Note: the PDK is modified. The flow below ran on IHP SG13G2 with a modified .lib file, in which the cells' delays, pin capacitances and power were randomly rescaled. The results are therefore not those of the original IHP SG13G2. The other PDK files (.lef, .gds, wire RC) are unchanged.

===== src/rtl/fpu_issue_queue.sv =====
// Valid/ready issue queue for FPU requests, carrying a destination tag per entry.
// Optional same-cycle bypass into an empty queue when FPU_ISSUE_BYPASS_EN is defined.
module fpu_issue_queue #(
    parameter int unsigned DEPTH = 4,
    parameter int unsigned TAG_W = 5
) (
    input  logic                   clk,
    input  logic                   rst_n,
    input  logic                   flush,
    input  logic                   in_valid,
    output logic                   in_ready,
    input  logic [2:0]             in_op,
    input  logic [31:0]            in_a,
    input  logic [31:0]            in_b,
    input  logic [TAG_W-1:0]       in_tag,
    output logic                   out_valid,
    input  logic                   out_ready,
    output logic [2:0]             out_op,
    output logic [31:0]            out_a,
    output logic [31:0]            out_b,
    output logic [TAG_W-1:0]       out_tag,
    output logic [$clog2(DEPTH):0] count,
    output logic                   illegal_valid,
    output logic [TAG_W-1:0]       illegal_tag
);

    localparam int unsigned PtrW = $clog2(DEPTH);
    localparam int unsigned CntW = PtrW + 1;

    logic [2:0]       op_q  [DEPTH];
    logic [31:0]      a_q   [DEPTH];
    logic [31:0]      b_q   [DEPTH];
    logic [TAG_W-1:0] tag_q [DEPTH];

    logic [PtrW-1:0]  wr_ptr_q, wr_ptr_d;
    logic [PtrW-1:0]  rd_ptr_q, rd_ptr_d;
    logic [CntW-1:0]  count_q, count_d;
    logic             illegal_valid_q, illegal_valid_d;
    logic [TAG_W-1:0] illegal_tag_q, illegal_tag_d;

    logic queue_valid;
    logic push;
    logic push_legal;
    logic bypass;
    logic wr_en;
    logic pop;

    always_comb begin
        queue_valid = (count_q != '0);
        in_ready    = (count_q != CntW'(DEPTH));
        push        = in_valid && in_ready;
        push_legal  = push && !in_op[2];
`ifdef FPU_ISSUE_BYPASS_EN
        bypass      = !queue_valid && in_valid && !in_op[2] && !flush;
`else
        bypass      = 1'b0;
`endif
        out_valid   = queue_valid || bypass;
        if (bypass) begin
            out_op  = in_op;
            out_a   = in_a;
            out_b   = in_b;
            out_tag = in_tag;
        end else begin
            out_op  = op_q[rd_ptr_q];
            out_a   = a_q[rd_ptr_q];
            out_b   = b_q[rd_ptr_q];
            out_tag = tag_q[rd_ptr_q];
        end
        // A bypassed request consumed this cycle never occupies storage.
        wr_en = push_legal && !(bypass && out_ready) && !flush;
        pop   = queue_valid && out_ready && !flush;
    end

    always_comb begin
        wr_ptr_d        = wr_ptr_q;
        rd_ptr_d        = rd_ptr_q;
        count_d         = count_q;
        illegal_valid_d = push && in_op[2] && !flush;
        illegal_tag_d   = illegal_valid_d ? in_tag : illegal_tag_q;
        if (flush) begin
            wr_ptr_d = '0;
            rd_ptr_d = '0;
            count_d  = '0;
        end else begin
            if (wr_en) wr_ptr_d = wr_ptr_q + PtrW'(1);
            if (pop)   rd_ptr_d = rd_ptr_q + PtrW'(1);
            count_d = count_q + CntW'(wr_en) - CntW'(pop);
        end
    end

    always_ff @(posedge clk) begin
        if (!rst_n) begin
            wr_ptr_q        <= '0;
            rd_ptr_q        <= '0;
            count_q         <= '0;
            illegal_valid_q <= 1'b0;
            illegal_tag_q   <= '0;
        end else begin
            wr_ptr_q        <= wr_ptr_d;
            rd_ptr_q        <= rd_ptr_d;
            count_q         <= count_d;
            illegal_valid_q <= illegal_valid_d;
            illegal_tag_q   <= illegal_tag_d;
        end
    end

    // Storage is never cleared; stale slots are unreachable once pointers reset.
    always_ff @(posedge clk) begin
        if (wr_en) begin
            op_q[wr_ptr_q]  <= in_op;
            a_q[wr_ptr_q]   <= in_a;
            b_q[wr_ptr_q]   <= in_b;
            tag_q[wr_ptr_q] <= in_tag;
        end
    end

    assign count         = count_q;
    assign illegal_valid = illegal_valid_q;
    assign illegal_tag   = illegal_tag_q;

endmodule

===== config.mk =====
export PLATFORM = ihp-sg13g2
export DESIGN_NAME = fpu_issue_queue
export DESIGN_NICKNAME = d
export VERILOG_FILES = /design/src/rtl/fpu_issue_queue.sv
export SDC_FILE = /design/constraint.sdc
export NUM_CORES = 1
export LEC_CHECK = 0
export BUFFER_PORTS_ARGS = -buffer_cell sg13g2_buf_2
export CAP_MARGIN = 10
export CORE_MARGIN = 18
export CORE_UTILIZATION = 50
export CTS_BUF_LIST = sg13g2_buf_2 sg13g2_buf_4 sg13g2_buf_8
export DETAILED_ROUTE_END_ITERATION = 12
export GPL_ROUTABILITY_DRIVEN = 1
export LIB_FILES = /design/modified/sg13g2_stdcell_typ_1p20V_25C.lib
export PLACE_DENSITY = 0.72
export SYNTH_ARGS = -nofsm -noshare
export SYNTH_HDL_FRONTEND = slang
export SYNTH_SLANG_ARGS = --single-unit

===== constraint.sdc =====
create_clock -name clk -period 1.7 [get_ports clk]
set_clock_uncertainty 0.1 [all_clocks]
set_input_delay 0.17 -clock clk [delete_from_list [all_inputs] [get_ports clk]]
set_output_delay 0.17 -clock clk [all_outputs]
set_load 0.1 [all_outputs]

===== ihp-sg13g2_excerpts/config.mk =====
# Some lines of ihp-sg13g2/config.mk
# The design's config.mk overrides what is set with ?=.
export DONT_USE_CELLS += \
sg13g2_lgcp_1 \
sg13g2_sighold \
sg13g2_slgcp_1 \
sg13g2_dfrbp_2
export IO_PLACER_V ?= Metal2
export IO_PLACER_H ?= Metal3
export CORE_MARGIN ?= 17.5
export PLACE_DENSITY ?= 0.65
export MIN_ROUTING_LAYER    ?= Metal2
export MAX_ROUTING_LAYER    ?= Metal5

===== ihp-sg13g2_excerpts/tech.lef =====
# Some lines of ihp-sg13g2/lef/sg13g2_tech.lef
LAYER Metal2
  TYPE ROUTING ;
  DIRECTION VERTICAL ;
  PITCH 0.48 ;
  WIDTH 0.20 ;
END Metal2
LAYER Metal3
  TYPE ROUTING ;
  DIRECTION HORIZONTAL ;
  PITCH 0.42 ;
  WIDTH 0.20 ;
END Metal3
LAYER Metal4
  TYPE ROUTING ;
  DIRECTION VERTICAL ;
  PITCH 0.48 ;
  WIDTH 0.20 ;
END Metal4
LAYER Metal5
  TYPE ROUTING ;
  DIRECTION HORIZONTAL ;
  PITCH 0.42 ;
  WIDTH 0.20 ;
END Metal5
# Some lines of ihp-sg13g2/lef/sg13g2_stdcell.lef
SITE CoreSite
  CLASS CORE ;
  SIZE 0.48 BY 3.78 ;
END CoreSite

===== ihp-sg13g2_excerpts/setRC.tcl =====
# Some lines of ihp-sg13g2/setRC.tcl
# kohm/um and pF/um, for estimates until the routed wires are extracted.
set_layer_rc -layer Metal2 -resistance 2.53519E-03 -capacitance 1.69121E-04
set_layer_rc -layer Metal3 -resistance 1.54329E-03 -capacitance 1.82832E-04
set_layer_rc -layer Metal4 -resistance 6.31424E-04 -capacitance 1.66454E-04
set_layer_rc -layer Metal5 -resistance 6.84051E-04 -capacitance 8.57431E-05
set_wire_rc -signal -resistance 2.07259E-03 -capacitance 1.73072E-04
set_wire_rc -clock -resistance 2.48603E-03 -capacitance 1.44812E-04

===== ihp-sg13g2_excerpts/modified/cells.lib =====
/* modified .lib (not the original values) */
/* An excerpt, not the whole library; the values are the modified ones that the flow read. It holds,
   for a selection of cell families, the type with the most instances after synthesis (run 1). It
   also covers part of the worst setup path after synthesis (run 1). Some of that path's arcs have
   their delay table, with only the index points near the path's slews and loads. The other tables
   are samples, cut to their first index points. Everything else is left out. */
/* /design/modified/sg13g2_stdcell_typ_1p20V_25C.lib (modified) */
library (sg13g2_stdcell_typ_1p20V_25C) {
  delay_model : table_lookup;
  capacitive_load_unit (1,pf);
  leakage_power_unit : "1pW";
  time_unit : "1ns";
  voltage_unit : "1V";
  nom_voltage : 1.2;
  power_lut_template (POWER_7x7ds1) {
    variable_1 : input_transition_time;
    variable_2 : total_output_net_capacitance;
  }
  lu_table_template (TIMING_DELAY_7x7ds1) {
    variable_1 : input_net_transition;
    variable_2 : total_output_net_capacitance;
  }
  power_lut_template (passive_POWER_7x1ds1) {
    variable_1 : input_transition_time;
  }
  cell (sg13g2_a21oi_1) {
    area : 9.072;
    cell_leakage_power : 51.5147;
    pin (Y) {
      direction : "output";
      function : "!((A1*A2)+B1)";
      timing () {
        related_pin : "A2";
        timing_sense : negative_unate;
        timing_type : combinational;
        cell_rise (TIMING_DELAY_7x7ds1) {
          index_1 ("0.0966, 0.174, 0.3294, 0.6408");
          index_2 ("0.001, 0.0234");
          values ( \
            "0.145468, 0.384365", \
            "0.175238, 0.433083", \
            "0.21413, 0.518975", \
            "0.261798, 0.65689" \
          );
        }
      }
    }
    pin (A1) {
      direction : "input";
      capacitance : 0.00379754;
    }
    pin (A2) {
      direction : "input";
      capacitance : 0.00384236;
    }
    pin (B1) {
      direction : "input";
      capacitance : 0.00362665;
    }
  }
  cell (sg13g2_and2_1) {
    area : 9.072;
    cell_leakage_power : 97.7031;
    pin (X) {
      direction : "output";
      function : "(A*B)";
      timing () {
        related_pin : "A";
        timing_sense : positive_unate;
        timing_type : combinational;
        cell_fall (TIMING_DELAY_7x7ds1) {
          index_1 ("0.0186, 0.0966, 0.174");
          index_2 ("0.001, 0.0234");
          values ( \
            "0.0699118, 0.13925", \
            "0.111523, 0.182589", \
            "0.137458, 0.210511" \
          );
        }
      }
    }
    pin (A) {
      direction : "input";
      capacitance : 0.00312735;
    }
    pin (B) {
      direction : "input";
      capacitance : 0.00311943;
    }
  }
  cell (sg13g2_buf_1) {
    area : 7.2576;
    cell_leakage_power : 55.1585;
    pin (X) {
      direction : "output";
      function : "A";
      internal_power () {
        related_pin : "A";
        rise_power (POWER_7x7ds1) {
          index_1 ("0.0186, 0.0966, 0.174");
          index_2 ("0.001, 0.0234, 0.039");
          values ( \
            "0.00388581, 0.00416461, 0.00415745", \
            "0.00370127, 0.00392979, 0.00398202", \
            "0.00372711, 0.00389475, 0.00390061" \
          );
        }
      }
    }
    pin (A) {
      direction : "input";
      capacitance : 0.00255763;
    }
  }
  cell (sg13g2_buf_2) {
    area : 9.072;
    pin (X) {
      direction : "output";
      function : "A";
      timing () {
        related_pin : "A";
        timing_sense : positive_unate;
        timing_type : combinational;
        cell_rise (TIMING_DELAY_7x7ds1) {
          index_1 ("0.174, 0.3294, 0.6408, 1.263");
          index_2 ("0.001, 0.0468");
          values ( \
            "0.164826, 0.266601", \
            "0.213909, 0.321604", \
            "0.281312, 0.402849", \
            "0.372526, 0.515847" \
          );
        }
      }
    }
    pin (A) {
      direction : "input";
      capacitance : 0.00295976;
    }
  }
  cell (sg13g2_dfrbpq_1) {
    area : 48.9888;
    cell_leakage_power : 296.099;
    pin (Q) {
      direction : "output";
      function : "IQ";
      timing () {
        related_pin : "CLK";
        timing_sense : non_unate;
        timing_type : rising_edge;
        cell_rise (TIMING_DELAY_7x7ds1) {
          index_1 ("0.0186, 0.0966");
          index_2 ("0.0648, 0.108, 0.18");
          values ( \
            "0.424295, 0.574918, 0.825881", \
            "0.472054, 0.622776, 0.873899" \
          );
        }
      }
    }
    pin (CLK) {
      direction : "input";
      capacitance : 0.00279738;
      internal_power () {
        rise_power (passive_POWER_7x1ds1) {
          index_1 ("0.0186, 0.0966, 0.174");
          values ( \
            "0.0127038, 0.0122596, 0.0122899" \
          );
        }
      }
    }
    pin (D) {
      direction : "input";
      capacitance : 0.00143382;
    }
    pin (RESET_B) {
      direction : "input";
      capacitance : 0.00513753;
    }
    ff (IQ,IQN) {
      clear : "RESET_B'";
      clocked_on : "CLK";
      next_state : "D";
    }
  }
  cell (sg13g2_inv_1) {
    area : 5.4432;
    cell_leakage_power : 37.1719;
    pin (Y) {
      direction : "output";
      function : "!(A)";
      timing () {
        related_pin : "A";
        timing_sense : negative_unate;
        timing_type : combinational;
        cell_rise (TIMING_DELAY_7x7ds1) {
          index_1 ("0.0186, 0.0966");
          index_2 ("0.039, 0.0648, 0.108, 0.18");
          values ( \
            "0.240898, 0.375088, 0.599541, 0.974165", \
            "0.324003, 0.458628, 0.683282, 1.05947" \
          );
        }
      }
    }
    pin (A) {
      direction : "input";
      capacitance : 0.00278143;
    }
  }
  cell (sg13g2_mux2_1) {
    area : 18.144;
    cell_leakage_power : 152.73;
    pin (X) {
      direction : "output";
      function : "(!S*A0)+(S*A1)";
      timing () {
        related_pin : "A0";
        timing_sense : positive_unate;
        timing_type : combinational;
        cell_rise (TIMING_DELAY_7x7ds1) {
          index_1 ("0.0186, 0.0966, 0.174");
          index_2 ("0.001, 0.0234");
          values ( \
            "0.0824283, 0.156109", \
            "0.119481, 0.193509", \
            "0.144695, 0.219655" \
          );
        }
      }
      internal_power () {
        related_pin : "S";
        rise_power (POWER_7x7ds1) {
          index_1 ("0.0186, 0.0966");
          index_2 ("0.001, 0.0234");
          values ( \
            "0.0058999, 0.00614729", \
            "0.00584053, 0.00607537" \
          );
        }
      }
    }
    pin (A0) {
      direction : "input";
      capacitance : 0.00286397;
    }
    pin (A1) {
      direction : "input";
      capacitance : 0.00297115;
    }
    pin (S) {
      direction : "input";
      capacitance : 0.00520182;
    }
  }
  cell (sg13g2_nand2_1) {
    area : 7.2576;
    cell_leakage_power : 57.6844;
    pin (Y) {
      direction : "output";
      function : "!(A*B)";
    }
    pin (A) {
      direction : "input";
      capacitance : 0.0031168;
    }
    pin (B) {
      direction : "input";
      capacitance : 0.00321637;
    }
  }
  cell (sg13g2_nand3_1) {
    area : 9.072;
    pin (Y) {
      direction : "output";
      function : "!(A*B*C)";
      timing () {
        related_pin : "A";
        timing_sense : negative_unate;
        timing_type : combinational;
        cell_fall (TIMING_DELAY_7x7ds1) {
          index_1 ("0.6408, 1.263");
          index_2 ("0.001, 0.0234");
          values ( \
            "0.274654, 0.783294", \
            "0.36591, 1.03723" \
          );
        }
      }
    }
    pin (A) {
      direction : "input";
      capacitance : 0.00311015;
    }
    pin (B) {
      direction : "input";
      capacitance : 0.00325025;
    }
    pin (C) {
      direction : "input";
      capacitance : 0.0032175;
    }
  }
  cell (sg13g2_nor2_1) {
    area : 7.2576;
    cell_leakage_power : 48.0956;
    pin (Y) {
      direction : "output";
      function : "!(A+B)";
      timing () {
        related_pin : "A";
        timing_sense : negative_unate;
        timing_type : combinational;
        cell_rise (TIMING_DELAY_7x7ds1) {
          index_1 ("0.0186, 0.0966");
          index_2 ("0.001, 0.0234, 0.039");
          values ( \
            "0.0536933, 0.221334, 0.336251", \
            "0.0839816, 0.261171, 0.376475" \
          );
        }
      }
    }
    pin (A) {
      direction : "input";
      capacitance : 0.00377044;
    }
    pin (B) {
      direction : "input";
      capacitance : 0.00361963;
    }
  }
  cell (sg13g2_o21ai_1) {
    area : 9.072;
    cell_leakage_power : 82.316;
    pin (Y) {
      direction : "output";
      function : "!((A1+A2)*B1)";
      timing () {
        related_pin : "A1";
        timing_sense : negative_unate;
        timing_type : combinational;
        cell_rise (TIMING_DELAY_7x7ds1) {
          index_1 ("0.0186, 0.0966, 0.174");
          index_2 ("0.001, 0.0234, 0.039");
          values ( \
            "0.129004, 0.4316, 0.638799", \
            "0.184022, 0.494142, 0.701887", \
            "0.219796, 0.547666, 0.756172" \
          );
        }
      }
    }
    pin (A1) {
      direction : "input";
      capacitance : 0.00316926;
    }
    pin (A2) {
      direction : "input";
      capacitance : 0.00314016;
    }
    pin (B1) {
      direction : "input";
      capacitance : 0.00301705;
    }
  }
  cell (sg13g2_or3_1) {
    area : 12.7008;
    cell_leakage_power : 49.9884;
    pin (X) {
      direction : "output";
      function : "(A+B+C)";
      timing () {
        related_pin : "A";
        timing_sense : positive_unate;
        timing_type : combinational;
        cell_rise (TIMING_DELAY_7x7ds1) {
          index_1 ("0.0186, 0.0966");
          index_2 ("0.001, 0.0234, 0.039");
          values ( \
            "0.0697209, 0.142773, 0.18998", \
            "0.113877, 0.187355, 0.234519" \
          );
        }
      }
    }
    pin (A) {
      direction : "input";
      capacitance : 0.00246452;
    }
    pin (B) {
      direction : "input";
      capacitance : 0.00240125;
    }
    pin (C) {
      direction : "input";
      capacitance : 0.00228293;
    }
  }
  cell (sg13g2_tiehi) {
    area : 7.2576;
    cell_leakage_power : 46.4529;
    pin (L_HI) {
      direction : "output";
      function : "1";
    }
  }
  cell (sg13g2_xor2_1) {
    area : 14.5152;
    cell_leakage_power : 158.943;
    pin (X) {
      direction : "output";
      function : "(A^B)";
      timing () {
        related_pin : "A";
        timing_sense : non_unate;
        timing_type : combinational;
        cell_rise (TIMING_DELAY_7x7ds1) {
          index_1 ("0.0186, 0.0966, 0.174");
          index_2 ("0.001, 0.0234, 0.039");
          values ( \
            "0.0651861, 0.21164, 0.311947", \
            "0.096947, 0.248381, 0.349014", \
            "0.116384, 0.279309, 0.380784" \
          );
        }
      }
    }
    pin (A) {
      direction : "input";
      capacitance : 0.00769866;
    }
    pin (B) {
      direction : "input";
      capacitance : 0.00688172;
    }
  }
}

The following results are with the modified .lib, not the original.
### Cells and area after synthesis (run 1), for the excerpt's cell types

Cells by type:

| cell type | count | area of all instances (um2) |
|---|---|---|
| dfrbpq_1 | 303 | 14843.6 |
| mux2_1 | 289 | 5243.6 |
| buf_1 | 20 | 145.2 |
| and2_1 | 10 | 90.7 |
| nor2_1 | 7 | 50.8 |
| buf_2 | 6 | 54.4 |
| a21oi_1 | 5 | 45.4 |
| nand2_1 | 4 | 29.0 |
| nand3_1 | 3 | 27.2 |
| o21ai_1 | 3 | 27.2 |
| inv_1 | 3 | 16.3 |
| xor2_1 | 2 | 29.0 |
| or3_1 | 2 | 25.4 |
| tiehi | 1 | 7.3 |
| other types (16) | 120 | 3487.3 |
| total | 778 | 24122.4 |

### Slew, load and delay along the worst setup path after synthesis (run 1)

Ideal clock, no wire load.

| launch | value |
|---|---|
| kind | register -> register |
| clock arrival at the launching flip-flop | 0.0000 ns |

Arcs:

| cell type | pins | transitions | input slew (ns) | output load (pF) | arc delay (ns) |
|---|---|---|---|---|---|
| dfrbpq_1 | CLK->Q | rise->rise | 0.0000 | 0.1030 | 0.5461 |
| buf_2 | A->X | rise->rise | 0.5320 | 0.0223 | 0.3122 |
| inv_2 | A->Y | rise->fall | 0.1011 | 0.0178 | 0.1235 |
| and2_1 | A->X | fall->fall | 0.0880 | 0.0095 | 0.1338 |
| inv_1 | A->Y | fall->rise | 0.0541 | 0.1066 | 0.6302 |
| nand3_1 | A->Y | rise->fall | 0.8173 | 0.0038 | 0.3695 |
| a21oi_1 | A2->Y | fall->rise | 0.3152 | 0.0014 | 0.2163 |

| end of the path | value |
|---|---|
| arrival | 2.3316 ns |
| required time | 1.4103 ns |
| path slack | -0.9213 ns |

The following results are with the modified .lib, not the original.
==> impl_metrics.tcl, run 1 <==
set metrics [dict create \
    avgSynthCellArea_um2 31.0 \
    dr_total_vias 7872 \
    critPathLaunch "count[2]$_SDFF_PP0_" \
    synth_cells 778 \
    cts.clk_slew.worst_paths_ns 0.05 \
    grt_pass1_vias 9083 \
    power.density_nw_per_um2 518 \
    ys.flop_type "dfrbpq_1" \
    cp_top_family "buffers and inverters" \
    r2r_start "count[2]$_SDFF_PP0_" \
    synth_area_leaders "dfrbpq_1 (62%), mux2_1 (22%), mux4_1 (11%)" \
    grt_pass1_wl_mm 65.3 \
    drt_iter0_drc 258 \
    ys.warnings.count 1 \
    failed_checks "negative setup slack" \
    ir_drop_uv 9520 \
    cp.required_ns 1.89 \
    ys_ff_latch 303 \
    setup.worst_path.class "reg -> reg" \
    tns_ns -32.69 \
    antenna_found_initial 0 \
    ys_types 30 \
    setup_viol 335 \
    worst_pin_slew_ns 0.437 \
    final_common_cell "tiehi" \
    placement.io_buffers 159 \
    cts-root-buf "buf_8" \
    taps 0 \
    critPathLaunchType "register" \
    cts_tree "built" \
    cts_buffer_depth 3 \
    grt_util_metal2_pct 21.1 \
    synth_top_area_cell "dfrbpq_1" \
    grt_overflow_total 0 \
    worstSetupEndpointType "register" \
    place_ws_ns -0.596 \
    rsz0062_at_grt "yes" \
    ant_nets 0 \
    cp_num_buf_inv 4 \
    dieArea_um2 65400 \
    drv_slew 0 \
    routedWlPerCell_um 29.8 \
    cp-endpoint "a_q[2][3]$_DFFE_PP_" \
    period_share_pct 111 \
    antenna_cells 0 \
    r2r_end "a_q[2][3]$_DFFE_PP_" \
    drc 0 \
    final_cell_mix "tiehi (303), dfrbpq_1 (298), mux2_1 (289)" \
    cp_max_fo 8 \
    layout_setup_ws_ns -0.180 \
    cp.depth 8 \
    rows 57 \
    grt_use_metal4_pct 0 \
    die_height_um 256 \
    gp_congestion 0.515 \
    grt_max_degree 9 \
    min_period_ns 1.88 \
    status "complete, but fails checks" \
    wirelength_mm 43.0 \
    start_util_pct 51.0 \
    first_pass_iters 4 \
    p_leak_nw 814 \
    coreArea_um2 47300 \
    r2r_slack_ns -0.18 \
    nNetsFinal 1521 \
    min_path_type "in -> reg" \
    slowest_delay_ns 0.24 \
    dpl.hpwl_mm 30.8 \
    grt-busiest-layer "Metal2" \
    drive_gt1_share_pct 23.1 \
    ys_seq_area_share_pct 61.5 \
    clock-sinks 303 \
    vias_per_cell 5.45 \
    fmax_mhz 532 \
    cts_buffers 47 \
    grt_use_metal3_pct 13.7 \
    drv_fanout 0 \
    grt_use_total_pct 8.51 \
    area_growth_syn_to_layout_pct 42.3 \
    hold_viol_final 0 \
    worstPathCellList "nor2b_2, a21oi_2, buf_2, nand3_1, buf_1, buf_8, buf_16, mux2_1" \
    die_w_um 256 \
    arrival_ns 2.07 \
    cts_max_level 3 \
    slew-limit-headroom_pct 82.6 \
    synth.top_cell.area_share_pct 61.5 \
    total_power_w 0.0178 \
    crit_slowest_cell "dfrbpq_2" \
    clock_latency_ns 0.44 \
    rr_worst_depth 8 \
    syn_area_um2 24100 \
    max_cap_violations 0 \
    fill_cells 1745 \
    boundaryPins 160 \
]
[logic make-up after synthesis]
| logic type | synth area share [%] |
|---|---|
| buffers and inverters | 3.00 |
| AND/OR/NAND/NOR | 1.62 |
| AO/OA/AOI/OAI | 0.579 |
| multiplexers | 33.1 |
| XOR/XNOR | 0.120 |
| flip-flops | 61.5 |
| other | 0.0301 |
[layer usage]
metal   routed length [µm]  vias to the layer above
Metal1                   -                     4273
Metal2               24000                     3545
Metal3               18700                       54
Metal4                 249                        0
Metal5                   0                        -
[power by group]
group	internal [W]	switching, W
logic	0.000895	0.00173
registers	0.0118	0.000173
clock network	0.00144	0.00179
[worst register-to-register path: stages, from the launching register on]
cell	delay, ns
dfrbpq_2	0.24
nor2b_2	0.21
a21oi_2	0.17
buf_2	0.16
nand3_1	0.11
buf_1	0.17
buf_8	0.21
buf_16	0.18
mux2_1	0.17
[how the worst min path moves through the flow]
stage	from	to	slack, ns	cells past startpoint
after floorplan	in_a[0]	a_q[1][0]$_DFFE_PP_	0.22	1
after global placement	op_q[0][2]$_DFFE_PP_	op_q[0][2]$_DFFE_PP_	0.25	1
after detailed placement	op_q[0][2]$_DFFE_PP_	op_q[0][2]$_DFFE_PP_	0.25	1
after CTS	out_ready	count[1]$_SDFF_PP0_	0.07	3
after global routing	out_ready	count[1]$_SDFF_PP0_	0.14	3
final	out_ready	count[1]$_SDFF_PP0_	0.14	3
[area by class of cell]
class,instances,area [µm²],area share (%)
multi-input cells,417,8580,25.0
clock buffers,50,1160,3.39
tie cells,303,2200,6.40
repair buffers,368,7490,21.8
inverters,4,47.2,0.137
flip-flops and latches,303,14900,43.3
[metrics by stage]
stage | util, % | hold slack, ns | area (µm²) | instances
2_1_floorplan | - | 0.218 | 26800 | 1080
3_3_place_gp | 61.0 | 0.248 | 28800 | 1294
3_5_place_dp | 61.1 | 0.247 | 28900 | 1296
4_1_cts | 71.7 | 0.0740 | 33900 | 1442
5_1_grt | 72.6 | 0.139 | 34300 | 1445
6_report | 72.6 | 0.138 | 34300 | 1445
[repair_timing]
action                                  CTS  global route
setup buffers                            24            14
endpoints found under the hold margin   290             0
gates resized for setup                 263            42
endpoints found under the setup margin  316           365
pin swaps                                 7            12
hold buffers                             72             0
[synth_stat cells (2+ instances only)]
master / count
a21oi_1: 5
and3_1: 2
mux4_1: 72
buf_2: 6
and2_1: 10
inv_1: 3
buf_4: 15
buf_1: 20
nand3_1: 3
a21o_1: 3
nand2_1: 4
mux2_1: 289
nor4_1: 2
nor2b_1: 5
buf_8: 12
nor2_1: 7
dfrbpq_1: 303
xor2_1: 2
o21ai_1: 3
or3_1: 2
[state kept, by name, indices dropped and copies added, names as in the netlist, named ones only]
name and flops:
a_q 128, b_q 128, count 3, illegal_tag 5, illegal_valid 1, op_q 12, rd_ptr_q 2, tag_q 20
wr_ptr_q 2
No activity file was read; power rests on OpenSTA's default activity.
==> run 2, diff against run 1 <==
ABC_AREA = 1   (was unset)
PLACE_DENSITY = 0.71   (was 0.72)
The following results are with the modified .lib, not the original.
==> run 2 against run 1 <==
The flow still finishes with violations (negative setup slack). Sequential power up 5%. Power up 11%. Wire length up 69%. Hold slack worse by 0.025 ns. Via count up 77%. Synthesized cell count up 91%. First-iteration DRC count rose to 5.1 times the previous value. Critical path depth unchanged. Clock-buffer cell count unchanged. Die area up 9.1%. Largest power group unchanged.
==> impl_metrics.tcl, run 2 <==
set metrics [dict create \
    dpl.hpwl_mm 39.7 \
    start_util_pct 51.1 \
    ys_types 27 \
    rsz0062_at_grt "yes" \
    place_ws_ns -0.570 \
    cts.clk_slew.worst_paths_ns 0.05 \
    power.density_nw_per_um2 451 \
    avgSynthCellArea_um2 17.9 \
    ant_nets 0 \
    grt_max_degree 9 \
    final_common_cell "a21oi_2" \
    slew-limit-headroom_pct 81.1 \
    layout_setup_ws_ns -0.741 \
    holdCritStartpoint "in_a[25]" \
    ir_drop_uv 6730 \
    synth_area_leaders "dfrbpq_1 (56%), a21oi_1 (10%), nor2_1 (7.9%)" \
    dieArea_um2 71300 \
    max_cap_violations 0 \
    synth_cells 1488 \
    synth_common_cells "dfrbpq_1 (303), a21oi_1 (296), nor2_1 (292), nand2_1 (146), a21oi_2 (138)" \
    period_share_pct 144 \
    routedWlPerCell_um 32.3 \
    antenna_found_initial 0 \
    cp_max_fo 8 \
    drv_slew 0 \
    clock_latency_ns 0.45 \
    design_area_um2 44000 \
    r2r_start "count[2]$_SDFF_PP0_" \
    synth.mux.area_fraction_pct 0 \
    coreArea_um2 52300 \
    setup_viol 373 \
    ys_ff_latch 303 \
    grt_use_total_pct 11.3 \
    cts_buffer_depth 3 \
    placement.io_buffers 159 \
    failed_checks "negative setup slack" \
    finalHoldWorstSlack_ns 0.113 \
    critPathLaunchType "register" \
    drt_iter0_drc 1303 \
    status "complete, but fails checks" \
    synth_most_common_cell "dfrbpq_1" \
    grt_overflow_total 0 \
    vias_per_cell 6.19 \
    grt_pass1_wl_mm 96.9 \
    wirelength_mm 72.7 \
    first_pass_iters 5 \
    drc 0 \
    fmax_mhz 410 \
    gp_congestion 0.504 \
    die_height_um 267 \
    setup.worst_path.class "reg -> out" \
    area_growth_syn_to_layout_pct 64.7 \
    worstSetupEndpointType "output pin" \
    grt_pass1_vias 13253 \
    die_w_um 267 \
    synth-simple-area-share_pct 13.1 \
    synth_compound_area_share_pct 20.7 \
    cts-root-buf "buf_8" \
    tns_ns -110.13 \
    p_leak_nw 698 \
    dpl-instance-area_um2 35500 \
    cts_buffers 47 \
    syn_area_um2 26700 \
    rows 60 \
    dr_total_vias 13951 \
    synth_comb_area_leader "compound AO/OA/AOI/OAI gates" \
    boundaryPins 160 \
    cts_tree "built" \
    worst_pin_slew_ns 0.473 \
    clock-sinks 303 \
    min_path_type "in -> reg" \
    synth_top_area_cell "dfrbpq_1" \
    ys_seq_area_share_pct 55.6 \
    arrival_ns 2.17 \
    ys.warnings.count 1 \
    ys.flop_type "dfrbpq_1" \
    drive_gt1_share_pct 56.0 \
    drv_fanout 0 \
    cp.required_ns 1.43 \
    synth.top_cell.area_share_pct 55.6 \
    taps 0 \
    reg_top3 "a_q (128), b_q (128), tag_q (20)" \
    min_period_ns 2.44 \
    final_cell_mix "a21oi_2 (333), tiehi (303), dfrbpq_1 (298)" \
    synth-xor-area-share_pct 0.163 \
    cts_max_level 3 \
    antenna_cells 0 \
    hold_viol_final 0 \
    nNetsFinal 2331 \
]
## run 2: changes by cell type in the layout (fill, tap and decap cells not counted), sizes merged, moves of 4 or more
cell,change
a21oi,+428
nor2,+290
mux2,-289
buf,+230
nand2,+144
inv,+84
a22oi,+72
mux4,-72
dlygate4sd3,-71
and2,-10
nor3,+8
nor2b,+4
## run 2: critical path: stages, from the launching register on
cell and delay (ns):
dfrbpq_2 0.29, buf_16 0.15, buf_8 0.16, buf_16 0.14, buf_16 0.11, a21oi_1 0.21
a22oi_1 0.27, buf_2 0.22, buf_16 0.15
## run 2: worst paths after layout
check,endpoint,slack [ns],cells after the start
hold / removal,a_q[0][25]$_DFFE_PP_,0.11,3
setup reg to reg,illegal_tag[4]$_SDFFE_PN0P_,-0.37,9
hold reg to reg,op_q[3][2]$_DFFE_PP_,0.32,1
setup / recovery,out_b[12],-0.74,8
## run 2: layout make-up
class                      instances  area [µm²]
inverter                          88         579
fill                            1494        8280
tie                              303        2200
clock buffer                      50        1160
sequential                       303       14900
multi-input combinational        984       11500
timing repair buffer             527       13700
## run 2: cell families after synthesis
logic type                Yosys count
DFF                               303
AOI/OAI and AO/OA                 512
other                               1
and+or+nand+nor                   469
xor gates and xnor gates            3
buffers and inverters             200
## run 2: stage by stage
step	util (%)	cells	power (W)
finish	84.2	2255	0.0198
global route	84.2	2255	0.0203
CTS	81.3	2236	0.0194
detailed placement	68.0	2143	0.0160
global placement	67.9	2141	0.0159
floorplan	-	1790	0.0144
## run 2: metal layers
layer	up-vias	track usage [%]	wire (µm)
Metal4	15	0.198	5100
Metal1	6480	-	-
Metal5	-	0	135
Metal2	6745	31.3	41200
Metal3	711	15.6	26300
## run 2: what timing repair did
action	CTS	global route
hold endpoints to repair	1	0
cloned	0	0
gates resized for setup	660	245
hold buffers	1	0
setup buffers	42	37
pin swaps	62	58
setup endpoints to repair	373	375
## run 2: power by group
group          switching (W)  internal, W
Sequential          0.000471       0.0120
Combinational        0.00240      0.00152
Clock                0.00197      0.00145
==> run 3, diff against run 2 <==
PLACE_DENSITY = unset   (was 0.71)
PLACE_DENSITY_LB_ADDON = 0.15   (was unset)
SKIP_LAST_GASP = 1   (was unset)
The following results are with the modified .lib, not the original.
==> run 3 against run 2 <==
The flow still finishes with violations (negative setup slack). Non-clock buffer count is 6 higher. First-iteration DRC count fell by 37%. Hold slack worse by 0.011 ns. Sequential share of layout area is 0.33 points lower. Sequential cell count did not move. Sequential power about the same. Fmax grew 2.5%. Die area is the same. Critical path type unchanged. Largest cell class unchanged.
==> impl_metrics.tcl, run 3 (synthesis gave the netlist of run 2 again) <==
set metrics [dict create \
    vias_per_cell 5.86 \
    dr_total_vias 13246 \
    status "complete, but fails checks" \
    gp_congestion 0.496 \
    setup_viol 369 \
    worstSetupEndpointType "output pin" \
    slew-limit-headroom_pct 83.4 \
    die_height_um 267 \
    min_period_ns 2.38 \
    place_ws_ns -0.398 \
    grt_max_degree 9 \
    wirelength_mm 67.9 \
    reg_top3 "a_q (128), b_q (128), tag_q (20)" \
    grt_overflow_total 0 \
    dpl.hpwl_mm 40.3 \
    drt-metal2-wl_mm 40.1 \
    min_path_type "in -> reg" \
    grt_pass1_wl_mm 90.6 \
    clock-sinks 303 \
    drv_fanout 0 \
    nNetsFinal 2337 \
    period_share_pct 140 \
    final_cell_mix "a21oi_2 (326), tiehi (303), dfrbpq_1 (298)" \
    ir_drop_uv 6810 \
    slowest_delay_ns 0.33 \
    fmax_mhz 420 \
    taps 0 \
    clock_latency_ns 0.45 \
    hold_viol_final 0 \
    final_common_cell "a21oi_2" \
    max_cap_violations 0 \
    crit_top_cell "buf_16" \
    dr_wl_metal4_mm 2.79 \
    routedWlPerCell_um 30.0 \
    cts.clk_slew.worst_paths_ns 0.05 \
    worstPathCellList "inv_8, buf_16, buf_1, a21oi_2, a22oi_1, buf_2, buf_16" \
    tns_ns -91.81 \
    boundaryPins 160 \
    worst_pin_slew_ns 0.415 \
    cts_tree "built" \
    drv_slew 0 \
    fill_cells 1447 \
    layout_setup_ws_ns -0.682 \
    crit_slowest_cell "a22oi_1" \
    placement.io_buffers 159 \
    coreArea_um2 52300 \
    rsz0062_at_grt "yes" \
    grt_use_total_pct 10.4 \
    power.density_nw_per_um2 444 \
    first_pass_iters 5 \
    critPathLaunchType "register" \
    cp_max_fo 6 \
    start_util_pct 51.1 \
    grt_pass1_vias 13065 \
    antenna_found_initial 0 \
    p_leak_nw 685 \
    die_w_um 267 \
    dieArea_um2 71300 \
    wl_metal3_mm 25.0 \
    area_growth_syn_to_layout_pct 66.4 \
    antenna_cells 0 \
    rows 60 \
    ant_nets 0 \
    cts_buffers 47 \
    cp.required_ns 1.43 \
    drive_gt1_share_pct 55.6 \
    cts-root-buf "buf_8" \
    setup.worst_path.class "reg -> out" \
    arrival_ns 2.11 \
    cp_top_family "buffers and inverters" \
    post-route-util_pct 85.0 \
    cts_max_level 3 \
    drc 0 \
    cts_buffer_depth 3 \
    drt_iter0_drc 819 \
    cp_num_buf_inv 5 \
    failed_checks "negative setup slack" \
]
-- run 3: changes by cell type in the layout (fill, tap and decap cells not counted), sizes merged --
| cell | delta |
|---|---|
| buf | +6 |
-- run 3: through the flow --
step           power (W)  area [µm²]  instances  hold WS [ns]
3_3_place_gp      0.0159       35600       2153         0.250
4_1_cts           0.0194       42000       2240        0.0435
6_report          0.0197       44400       2261         0.102
2_1_floorplan     0.0144       29900       1790         0.234
5_1_grt           0.0202       44400       2261        0.0755
3_5_place_dp      0.0160       35600       2153         0.249
-- run 3: worst min-delay path, delay by kind of cell --
family	cells	cell delay (ns)
buf+inv	2	0.24
compound gates	1	0.16
-- run 3: cell type report --
class | instances | area (µm²) | area share, %
tie | 303 | 2200 | 4.95
sequential | 303 | 14900 | 33.4
timing repair buffer | 533 | 14200 | 32.0
inverter | 88 | 566 | 1.27
multi-input combinational | 984 | 11400 | 25.7
clock buffer | 50 | 1160 | 2.62
-- run 3: final timing paths --
check	startpoint	end	slack (ns)	cells past startpoint
worst min-delay path	in_a[1]	a_q[3][1]$_DFFE_PP_	0.10	3
worst max-delay path	register	out_b[29]	-0.68	7
worst min register to register	op_q[2][2]$_DFFE_PP_	op_q[2][2]$_DFFE_PP_	0.32	1
worst max register to register	count[2]$_SDFF_PP0_	illegal_tag[2]$_SDFFE_PN0P_	-0.32	10
-- run 3: power by group --
group,switching [W],internal [W]
registers,0.000452,0.0120
clock network,0.00190,0.00144
logic,0.00236,0.00152
total,0.00471,0.0150
-- run 3: metal layers --
layer	up-vias	track usage [%]	share of wire [%]
Metal1	6486	-	-
Metal2	6362	28.6	59
Metal3	396	14.6	37
Metal4	2	0	4.1
Metal5	-	0	0.0059
-- run 3: timing repair --
item / in CTS / in global routing
pin swaps: 75 / 61
hold buffers: 1 / 0
gates resized for setup: 577 / 306
setup buffers: 36 / 33
endpoints found under the hold margin: 1 / 0
setup endpoints to repair: 366 / 373
